`src/rtl/cross_bar_pkg.sv`:
```
// Shared types and sizing for the cross bar fabric.
// Master/slave counts, address/data widths and grant vectors.
package cross_bar_pkg;

    localparam int ADDR_W   = 32;
    localparam int DATA_W   = 32;
    localparam int SLAVE_N  = 4;
    localparam int MASTER_N = 4;
    localparam int SSEL_W   = $clog2(SLAVE_N);
    localparam int MIDX_W   = (MASTER_N > 1) ? $clog2(MASTER_N) : 1;

    typedef logic [ADDR_W-1:0]   addr_t;
    typedef logic [DATA_W-1:0]   data_t;
    typedef logic [SLAVE_N-1:0]  sgrant_t;
    typedef logic [MASTER_N-1:0] mgrant_t;
    typedef logic [MIDX_W-1:0]   midx_t;

    typedef enum logic {
        ST_IDLE,
        ST_BUSY
    } slv_state_t;

    // Round-robin successor of a master index, wrapping at MASTER_N.
    function automatic midx_t next_midx(midx_t i);
        if (int'(i) == MASTER_N - 1) begin
            return '0;
        end
        return i + 1'b1;
    endfunction

endpackage

```
`src/rtl/cross_bar_rr_arb.sv`:
```
// Combinational round-robin picker: lowest requester at or above ptr,
// searching upward with wrap-around; produces a one-hot winner.
module cross_bar_rr_arb #(
    parameter int N  = 4,
    parameter int PW = (N > 1) ? $clog2(N) : 1
) (
    input  logic [N-1:0]  req,
    input  logic [PW-1:0] ptr,
    output logic [N-1:0]  grant,
    output logic          any
);

    logic [PW-1:0] idx;
    logic          found;

    always_comb begin
        grant = '0;
        found = 1'b0;
        idx   = '0;
        for (int i = 0; i < N; i++) begin
            idx = PW'((int'(ptr) + i) % N);
            if (!found && req[idx]) begin
                grant[idx] = 1'b1;
                found      = 1'b1;
            end
        end
    end

    assign any = |req;

endmodule

```
`src/rtl/cross_bar_slave.sv`:
```
// Slave-port arbiter: round-robin grant among masters decoding to this
// slave, grant held until slave_ack, request forwarded via AND-OR mux.
module cross_bar_slave
    import cross_bar_pkg::*;
#(
    parameter int SLAVE_ID = 0
) (
    input  logic                       clk,
    input  logic                       rst,
    input  logic [MASTER_N-1:0]        master_req,
    input  addr_t [MASTER_N-1:0]       master_addr,
    input  logic [MASTER_N-1:0]        master_cmd,
    input  data_t [MASTER_N-1:0]       master_wdata,
    output logic                       slave_req,
    output addr_t                      slave_addr,
    output logic                       slave_cmd,
    output data_t                      slave_wdata,
    input  logic                       slave_ack,
    output logic [MASTER_N-1:0]        mgrant
);

    slv_state_t state, state_d;
    mgrant_t    mgrant_d;
    mgrant_t    hit;
    mgrant_t    win;
    logic       any_hit;
    midx_t      rr_ptr, rr_ptr_d;
    midx_t      gidx;

    always_comb begin
        hit = '0;
        for (int m = 0; m < MASTER_N; m++) begin
            hit[m] = master_req[m] &&
                (master_addr[m][ADDR_W-1 -: SSEL_W] == SSEL_W'(SLAVE_ID));
        end
    end

    cross_bar_rr_arb #(
        .N  (MASTER_N),
        .PW (MIDX_W)
    ) u_arb (
        .req   (hit),
        .ptr   (rr_ptr),
        .grant (win),
        .any   (any_hit)
    );

    // Index of the currently granted master (mgrant is one-hot).
    always_comb begin
        gidx = '0;
        for (int m = 0; m < MASTER_N; m++) begin
            if (mgrant[m]) begin
                gidx = MIDX_W'(m);
            end
        end
    end

    always_comb begin
        state_d  = state;
        mgrant_d = mgrant;
        rr_ptr_d = rr_ptr;
        case (state)
            ST_IDLE: begin
                if (any_hit) begin
                    mgrant_d = win;
                    state_d  = ST_BUSY;
                end
            end
            ST_BUSY: begin
                if (slave_ack) begin
                    mgrant_d = '0;
                    state_d  = ST_IDLE;
                    rr_ptr_d = next_midx(gidx);
                end
            end
            default: begin
                mgrant_d = '0;
                state_d  = ST_IDLE;
            end
        endcase
    end

    always_ff @(posedge clk or posedge rst) begin
        if (rst) begin
            state  <= ST_IDLE;
            mgrant <= '0;
            rr_ptr <= '0;
        end else begin
            state  <= state_d;
            mgrant <= mgrant_d;
            rr_ptr <= rr_ptr_d;
        end
    end

    assign slave_req = (state == ST_BUSY);

    // AND-OR forwarding: all zero whenever nothing is granted.
    always_comb begin
        slave_addr  = '0;
        slave_cmd   = 1'b0;
        slave_wdata = '0;
        for (int m = 0; m < MASTER_N; m++) begin
            slave_addr  = slave_addr  | (master_addr[m]  & {ADDR_W{mgrant[m]}});
            slave_cmd   = slave_cmd   | (master_cmd[m]   & mgrant[m]);
            slave_wdata = slave_wdata | (master_wdata[m] & {DATA_W{mgrant[m]}});
        end
    end

    a_grant_onehot: assert property (
        @(posedge clk) disable iff (rst) $onehot0(mgrant)
    );

    a_req_matches_grant: assert property (
        @(posedge clk) disable iff (rst) slave_req == (|mgrant)
    );

endmodule

```
`config.mk`:
```
export PLATFORM = asap7
export DESIGN_NAME = cross_bar_slave
export DESIGN_NICKNAME = d
export VERILOG_FILES = /design/src/rtl/cross_bar_pkg.sv /design/src/rtl/cross_bar_rr_arb.sv /design/src/rtl/cross_bar_slave.sv
export SDC_FILE = /design/constraint.sdc
export NUM_CORES = 1
export LEC_CHECK = 0
export ABC_AREA = 1
export BUFFER_PORTS_ARGS = -buffer_cell BUFx2_ASAP7_75t_R
export CORE_ASPECT_RATIO = 2
export CORE_UTILIZATION = 35
export CORNER = WC
export CTS_CLUSTER_DIAMETER = 8
export DETAILED_ROUTE_END_ITERATION = 6
export GPL_TIMING_DRIVEN = 0
export PLACE_DENSITY = 0.84
export SYNTH_ARGS = -nofsm -noshare
export SYNTH_HDL_FRONTEND = slang
export SYNTH_SLANG_ARGS = --single-unit
```
`constraint.sdc`:
```
# times in ps, capacitances in fF
create_clock -name clk -period 450 [get_ports clk]
set_input_delay 45 -clock clk [delete_from_list [all_inputs] [get_ports clk]]
set_output_delay 45 -clock clk [all_outputs]
set_load 2 [all_outputs]
```
==> summary.md, run 1 <==
| Metric | Value |
|---|---|
| Status | finished, final reports clean |
| Worst slew margin | 69.1% |
| Initial Utilization | 35.6% |
| CP Capture Type | register |
| I/O pins | 337 |
| Pins Over Slew Limit | 0 |
| Skew-Pair Late Insertion Delay | 65 ps |
| Gr usage total | 15.7% |
| Detail Route Antenna Nets | 0 |
| DIE AREA | 138 sq um |
| Worst setup SP type | register |
| Worst-path fanout max | 8 |
| First-pass GRT wire length | 2670 um |
| MaxCap Viol Count | 0 |
| Crit path DAT | 477 ps |
| VDD IR-drop max | 2.47 mV |
| DPL Wire Length | 1670 um |
| DRC viols | 0 |
| WS Path Type | reg -> reg |
| Cts bufs inserted | 3 |
| Die X | 8.83 um |
| Register area share after synthesis | 8.13% |
| Synth Area per Inst | 0.126 sq um |
| Top-area cell type share of the netlist area | 29.0% |
| Final Setup Violations | 0 |
| Diode count | 0 |
| Unrepaired setup endpoints after global routing | no |
| Req. time, crit path | 487 ps |
| Commonest non-fill, non-tap cell in the layout | BUFx2 |
| Clock Skew | 1.66 ps |
| Proportion of layout cells with a drive suffix above 1 | 65.5% |
| Period minus WS final | 440 ps |
| Via-to-Cell Ratio | 7.14 |
| LEAKAGE | 642 nW |
| Tcrit/Tclk final | 97.8% |
| Top cells by area, synth | AO221x1 (29%), AO22x1 (27%), DFFASRHQNx1 (8.1%), BUFx2 (6.3%), OAI21x1 (4.6%) |
| Setup Total Neg Slack | 0 ps |
| Core area | 91.9 sq um |
| Pin count of the biggest net entering global routing | 11 |
| Cell taking the most area after synthesis | AO221x1 |
| Routed via count | 5042 |
| WL final | 1880 um |
| Placed Area | 60.3 sq um |
| Fin nets | 874 |
| DRT iter0 DRCs | 136 |
| Clock transition at the registers of the reported paths | 19 ps |
| Register bit count reported by yosys | 7 |
| Unique cell type count in the Yosys netlist | 25 |
| Max frequency | 2270 MHz |
| Pwr/cell area | 8910 nW/um^2 |
| Syn. warnings | 1 |
| DIE HEIGHT | 15.7 um |
| Clock Tree Buf Depth | 2 |
| Cells after synthesis | 259 |
| CTS tree | done |
| Grt total ovfl | 0 |
| Vias in the first global route | 4921 |
| Synth-to-Final Area Change | 86.5% |
| Post-Synthesis Cell Area | 32.7 sq um |
| Hold WC Path Type | in -> async |
| Gp weighted congestion | 0.644 |
| Tightest Pin Transition | 98.8 ps |
| Clk sinks | 7 |
| Non-Filler Cell Area, Final | 60.9 sq um |
| DR pass1 iterations | 4 |
| Most frequent cells in the layout | BUFx2 (360), AO22x1 (67), AO221x1 (65) |
| Clock root cell | BUFx4 |
| H-tree depth | 1 |
| Std cell rows | 50 |
| PortBufs | 336 |
| Hold Fails Final Rpt | 0 |
| DR WL/cell | 2.66 um |
## report_power, final
| part | switching, mW | total [mW] | internal, mW |
|---|---|---|---|
| Sequential | 0.00333 | 0.0247 | 0.0214 |
| Clock | 0.00528 | 0.0163 | 0.0110 |
| Combinational | 0.268 | 0.501 | 0.233 |
| Total | 0.276 | 0.542 | 0.265 |
## sequential cells by signal (all words and copies together) (netlist names)
register and count:
mgrant 4, rr_ptr 2, slave_req 1
## worst max-delay path, stage by stage (launching register included)
cell and delay (ps):
DFFASRHQNx1 104, BUFx12f 43, NOR2x2 31, NOR2x2 33, INVx4 18, OAI21x1 27, AOI22x1 58, NAND3x1 29
NAND2x1 24, OAI21x1 22, NAND2x2 18
## metal layers
| metal | share of wire (%) | wire length, um | global-route usage [%] |
|---|---|---|---|
| M4 | 20 | 374 | 9.66 |
| M3 | 45 | 845 | 32.0 |
| M2 | 26 | 480 | 26.7 |
| M5 | 9.3 | 175 | 8.47 |
| M6 | 0 | 0 | 0 |
| M7 | 0 | 0 | 0 |
## per-stage QoR
step / hold slack [ps] / util, % / power [mW] / instances / worst slack, ps
after detailed placement: 73.4 / 65.7 / 0.520 / 701 / 12.4
after global placement: 71.2 / 65.7 / 0.515 / 701 / 19.7
after CTS: 25.4 / 66.3 / 0.541 / 707 / 3.30
after global routing: 27.7 / 66.3 / 0.561 / 706 / 0.341
after floorplan: 39.5 / - / 0.357 / 265 / 36.2
final: 24.2 / 66.3 / 0.542 / 706 / 9.77
## cell type report
class                   instances  area (sq um)
plain buffers                  30          2.55
multi-input cells             208          26.8
fillers                       535          31.0
inverters                      12         0.642
well taps                     100          2.92
flip-flops and latches          7          2.65
clock buffers                   4         0.379
tie cells                       7         0.306
repair buffers                338          24.6
## logic make-up (layout without fill, tap and decap cells)
group / count (synthesis) / count (layout) / synth area share [%]
compound gates: 159 / 159 / 65.5
simple gates: 49 / 49 / 16.6
flops: 7 / 7 / 8.13
other cells: 1 / 7 / 0.134
buf+inv: 43 / 384 / 9.64
## final timing paths
| kind | start | end | slack (ps) | depth (start not counted) |
|---|---|---|---|---|
| worst max-delay path | rr_ptr[0] | mgrant[2] | 10 | 10 |
| min in group clk | slave_ack | slave_req | 27 | 3 |
| worst min-delay path | rst | mgrant[2] | 24 | 3 |
| worst max register to register | rr_ptr[0] | mgrant[2] | 10 | 10 |
| worst min register to register | mgrant[1] | rr_ptr[1] | 116 | 2 |
| max in group asynchronous | rst | mgrant[1] | 402 | 3 |
## cell usage after synthesis, drive strengths merged
master     number
AO22           67
AO221          65
BUF            31
NAND2          19
NOR2           13
OAI21          13
INV            12
AOI21          10
AND2            8
DFFASRHQN       7
NAND3           4
AND3            2
NOR3            2
OA21            2
AO21            1
AOI22           1
OR3             1
TIEHI           1
## timing repair
action,CTS,global route
endpoints found under the setup margin,36,18
pin swaps,0,3
endpoints found under the hold margin,7,0
setup buffers,1,0
resized for setup,5,4
hold buffers,1,0
(Power assumes the default switching activity.)
==> run 2, diff against run 1 <==
- ABC_AREA: 1 -> not set
- CORE_UTILIZATION: 35 -> 32
- PLACE_DENSITY: 0.84 -> 0.86
==> summary.md, run 2 <==
| Metric | Value |
|---|---|
| Commonest non-fill, non-tap cell in the layout | BUFx2 |
| WS Path Type | reg -> out |
| Register area share after synthesis | 9.45% |
| M4 usage | 11.6% |
| Most frequent cells in the layout | BUFx2 (359), AO221x1 (66), AO22x1 (65) |
| DRT iter0 DRCs | 113 |
| Synth Area per Inst | 0.126 sq um |
| Clock Skew | 2.53 ps |
| Clock Tree Buf Depth | 2 |
| Crit path DAT | 387 ps |
| Std cell rows | 48 |
| First-pass GRT wire length | 2620 um |
| Unrepaired setup endpoints after global routing | no |
| Pin count of the biggest net entering global routing | 11 |
| MaxCap Viol Count | 0 |
| DIE HEIGHT | 15.2 um |
| Gr usage total | 16.1% |
| Synth-to-Final Area Change | 100% |
| Clock transition at the registers of the reported paths | 20 ps |
| Register area | 2.65 sq um |
| Top-area cell type share of the netlist area | 34.3% |
| Finished Core Util | 65.8% |
| Status | finished, final reports clean |
| LEAKAGE | 653 nW |
| Die X | 8.62 um |
| Via-to-Cell Ratio | 7.19 |
| Cells after synthesis | 222 |
| Vias in the first global route | 4720 |
| Worst slew margin | 68.9% |
| Period minus WS final | 432 ps |
| Hold Fails Final Rpt | 0 |
| Proportion of layout cells with a drive suffix above 1 | 68.7% |
| Postcts setup bufs | 0 |
| Power Total | 0.256 mW |
| Top-count cell post-synth | AO221x1 |
| Commonest cells in the netlist | AO221x1 (66), AO22x1 (65), BUFx2 (25), INVx1 (12), DFFASRHQNx1 (7) |
| DR pass1 iterations | 4 |
| I/O pins | 337 |
| Core area | 85.4 sq um |
| Pins Over Slew Limit | 0 |
| Pwr/cell area | 4570 nW/um^2 |
| Cts bufs inserted | 3 |
| GRT M2 Usage | 28.0% |
| Syn. warnings | 1 |
| Initial Utilization | 32.9% |
| Diode count | 0 |
| Routed via count | 4782 |
| PortBufs | 336 |
| Req. time, crit path | 405 ps |
| FF-to-FF path depth | 5 |
| Busiest grt layer | M3 |
| Max frequency | 2310 MHz |
| R2r setup slk | 115 ps |
| Grt total ovfl | 0 |
| Final Setup Violations | 0 |
| Multi-input gate area | 22.4 sq um |
| Hold WC Path Type | in -> async |
| Worst-path fanout max | 10 |
| Unique cell type count in the Yosys netlist | 25 |
| Gp weighted congestion | 0.691 |
| Fin nets | 837 |
| Reg with most FFs | mgrant |
| DR WL/cell | 2.74 um |
| Grt M3 use | 30.4% |
| Cell taking the most area after synthesis | AO221x1 |
| FF-to-FF End | mgrant[1] |
| WL final | 1820 um |
| Setup Total Neg Slack | 0 ps |
| Most common flop cell mapped by yosys | DFFASRHQNx1 |
| CP Capture Type | primary output |
| Top cells by area, synth | AO221x1 (34%), AO22x1 (30%), DFFASRHQNx1 (9.4%), BUFx2 (6.5%), AO32x1 (2.1%) |
| VDD IR-drop max | 0.958 mV |
| Tcrit/Tclk final | 96.0% |
| Post-Synthesis Cell Area | 28.1 sq um |
| FF-to-FF Start | rr_ptr[1] |
| DPL Wire Length | 1600 um |
| Detail Route Antenna Nets | 0 |
| Fillers | 540 |
| Register bit count reported by yosys | 7 |
| CTS tree | done |
| Clk sinks | 7 |
| Clock root cell | BUFx4 |
| Tightest Pin Transition | 99.7 ps |
| Skew-Pair Late Insertion Delay | 66 ps |
| Max reg flops | 4 |
| Worst setup SP type | register |
| DRC viols | 0 |
| Async S/R FF share, synth | 100% |
| H-tree depth | 1 |
| DIE AREA | 131 sq um |
## run 2: cell types whose count changed after synthesis, sizes merged, moves of 2 or more
cell / before / now
NAND2: 19 / 3
OAI21: 13 / 0
AOI21: 10 / 1
NOR2: 13 / 6
AND2: 8 / 2
AO32: 0 / 5
OA211: 0 / 5
NAND3: 4 / 0
OA33: 0 / 3
OR2: 0 / 3
AO22: 67 / 65
INV: 12 / 14
## run 2: worst max-delay path by stage
stage	start	end	slack, ps
detailed placement	mgrant[3]	slave_wdata[4]	74
CTS	mgrant[2]	slave_wdata[30]	7
floorplan	mgrant[3]	slave_addr[19]	139
global route	mgrant[1]	slave_wdata[5]	1
finish	mgrant[2]	slave_wdata[30]	18
global placement	mgrant[3]	slave_wdata[6]	75
## run 2: worst max-delay path, cell delays in order, from the launching register on
cell	delay (ps)
DFFASRHQNx1	84
INVx1	46
BUFx3	53
BUFx3	47
AO221x1	54
BUFx2	35
## run 2: per-stage QoR
| step | hold WS, ps | worst slack (ps) | instances | cell area (sq um) |
|---|---|---|---|---|
| floorplan | 39.5 | 139 | 228 | 28.3 |
| global placement | 70.8 | 74.7 | 660 | 55.6 |
| detailed placement | 71.8 | 73.7 | 660 | 55.6 |
| CTS | 21.7 | 6.83 | 665 | 56.1 |
| global route | 22.6 | 1.46 | 665 | 56.2 |
| finish | 21.3 | 17.8 | 665 | 56.2 |
## run 2: layout make-up
| type | instances | share of cell area (%) |
|---|---|---|
| Timing Repair Buffer | 337 | 43.7 |
| Multi-Input combinational cell | 169 | 39.8 |
| Tap cell | 96 | 4.98 |
| Sequential cell | 7 | 4.72 |
| Buffer | 31 | 4.28 |
| Inverter | 14 | 1.22 |
| Clock buffer | 4 | 0.675 |
| Tie cell | 7 | 0.545 |
## run 2: cell families (layout without fill, tap and decap cells)
group	after synthesis	in the layout	share of synthesized area, %
buffers and inverters	45	386	10.7
AOI/OAI and AO/OA	150	150	73.4
other	1	7	0.156
DFF	7	7	9.45
and+or+nand+nor	19	19	6.23
## run 2: per-layer routing
layer / share of wire, % / wire length (um) / up-vias
M2: 27 / 489 / 2314
M6: 0 / 0 / 0
M1: - / - / 1685
M7: 0 / 0 / -
M5: 12 / 214 / 0
M3: 42 / 770 / 598
M4: 19 / 349 / 185
## run 2: power by group
group          internal, mW  switching (mW)
Sequential           0.0165         0.00428
Combinational         0.116           0.103
Clock                0.0110         0.00549
Total                 0.144           0.112
## run 2: what timing repair did
action / 4_1_cts / 5_1_grt
hold buffers: 1 / 0
endpoints found under the setup margin: 3 / 24
gates resized for setup: 1 / 4
endpoints found under the hold margin: 7 / 0
pin swaps: 0 / 0
==> run 3, diff against run 2 <==
- MAX_ROUTING_LAYER: not set -> M5
- clock period: 450 -> 403 ps (I/O delays scaled with it)
==> summary.md, run 3 (synthesis gave the netlist of run 2 again) <==
| Metric | Value |
|---|---|
| Status | complete, but fails checks |
| Failing checks | negative setup slack |
| Pre-CTS WS | 31.3 ps |
| Clock transition at the registers of the reported paths | 20 ps |
| Clock root cell | BUFx4 |
| Detail Route Antenna Nets | 0 |
| Clk sinks | 7 |
| CTS tree | done |
| Tcrit/Tclk final | 100% |
| Skew-Pair Late Insertion Delay | 66 ps |
| Worst Slack Setup Final | -0.311 ps |
| WS Path Type | reg -> out |
| R2r setup slk | 63 ps |
| Core area | 85.4 sq um |
| Crit-path cells | INVx3, BUFx3, AO22x1, AO221x1, BUFx2 |
| Power Total | 0.310 mW |
| Proportion of layout cells with a drive suffix above 1 | 70.1% |
| Fin nets | 844 |
| Clock Tree Buf Depth | 2 |
| PortBufs | 336 |
| Cts bufs inserted | 3 |
| Std cell rows | 48 |
| NetSw | 0.129 mW |
| Worst setup SP type | register |
| Worst slew margin | 69.0% |
| First-pass GRT wire length | 2620 um |
| Pins Over Slew Limit | 0 |
| Final Setup Violations | 1 |
| Req. time, crit path | 363 ps |
| CP Capture Type | primary output |
| Combinational power share | 86.5% |
| Post-Layout Cell Count | 672 |
| I/O pins | 337 |
| Initial Utilization | 32.9% |
| Die X | 8.62 um |
| Clock Skew | 2.44 ps |
| Most frequent cells in the layout | BUFx2 (308), AO221x1 (66), AO22x1 (61) |
| Clock power share | 6.0% |
| Gp weighted congestion | 0.758 |
| DP Cell Count | 660 |
| Routed via count | 4782 |
| Diode count | 0 |
| Pin count of the biggest net entering global routing | 11 |
| Crit path DAT | 363 ps |
| Sw Ratio | 41.7% |
| DIE HEIGHT | 15.2 um |
| Grt total ovfl | 0 |
| Unrepaired setup endpoints after global routing | yes |
| Vias in the first global route | 4700 |
| DPL Wire Length | 1600 um |
| MaxCap Viol Count | 0 |
| Hold WC Path Type | in -> async |
| Max reg flops | 4 |
| DIE AREA | 131 sq um |
| Reg power frac | 7.5% |
| DR WL/cell | 2.74 um |
| Crit-path max cell delay | 97 ps |
| WP buf/inv | 3 |
| Hold Fails Final Rpt | 0 |
| Worst-path fanout max | 6 |
| DRT iter0 DRCs | 146 |
| VDD IR-drop max | 1.11 mV |
| Finished Core Util | 68.6% |
| Synth-to-Final Area Change | 109% |
| Gr usage total | 20.9% |
| LEAKAGE | 763 nW |
| Reg with most FFs | mgrant |
| Hold_ws | 16.9 ps |
| DR pass1 iterations | 4 |
| Commonest non-fill, non-tap cell in the layout | BUFx2 |
| H-tree depth | 1 |
| Pwr/cell area | 5290 nW/um^2 |
| Crit path max-delay cell type | DFFASRHQNx1 |
| Tightest Pin Transition | 99.2 ps |
| DRC viols | 0 |
| Cell Int Power | 0.180 mW |
| Max frequency | 2480 MHz |
| WL final | 1840 um |
| Period minus WS final | 403 ps |
| Via-to-Cell Ratio | 7.12 |
| Worst path top cell family by delay | buffers and inverters |
[run 3: changes by cell type in the layout (fill, tap and decap cells not counted), sizes merged]
cell and change:
BUF +7
[run 3: worst min-delay path, cell delays in order]
cell   delay [ps]
BUFx2          23
BUFx2          26
INVx1          40
[run 3: what timing repair did]
| action | 4_1_cts | 5_1_grt |
|---|---|---|
| cloned | 0 | 2 |
| setup buffers | 2 | 3 |
| hold buffers | 1 | 0 |
| endpoints found under the setup margin | 63 | 52 |
| resized for setup | 28 | 71 |
| hold endpoints to repair | 7 | 0 |
[run 3: stage by stage]
stage                     setup TNS [ps]  area (sq um)
after detailed placement               0          55.6
after global placement                 0          55.6
after floorplan                        0          28.3
after global routing               -61.5          58.6
after CTS                              0          56.8
final                             -0.311          58.6
[run 3: area by class of cell]
cell class | count | area (sq um)
plain buffers | 31 | 3.60
clock buffers | 4 | 0.379
fillers | 530 | 26.8
inverters | 14 | 0.729
multi-input cells | 169 | 22.4
flip-flops and latches | 7 | 2.65
well taps | 96 | 2.80
tie cells | 7 | 0.306
repair buffers | 344 | 25.7
[run 3: per-layer routing]
metal,routed length (um),GRT usage (%),vias up
M1,-,-,1699
M5,217,9.54,0
M2,516,29.1,2299
M3,778,30.3,605
M4,332,10.4,179
M7,0,-,-
M6,0,-,0
[run 3: power by group through the flow]
stage / registers (mW) / logic (mW) / clock network (mW)
after floorplan: 0.0225 / 0.137 / 0
after global placement: 0.0232 / 0.241 / 0
after detailed placement: 0.0233 / 0.243 / 0
after CTS: 0.0232 / 0.249 / 0.0184
after global routing: 0.0236 / 0.278 / 0.0194
final: 0.0233 / 0.268 / 0.0185
[run 3: worst paths after layout]
| path | start | endpoint | cells past startpoint |
|---|---|---|---|
| min in group clk | slave_ack | rr_ptr[1] | 3 |
| setup / recovery | mgrant[1] | slave_addr[31] | 5 |
| hold / removal | rst | mgrant[3] | 3 |
| hold reg to reg | rr_ptr[1] | mgrant[2] | 2 |
| max in group asynchronous | rst | mgrant[0] | 3 |
| setup reg to reg | rr_ptr[1] | mgrant[1] | 5 |
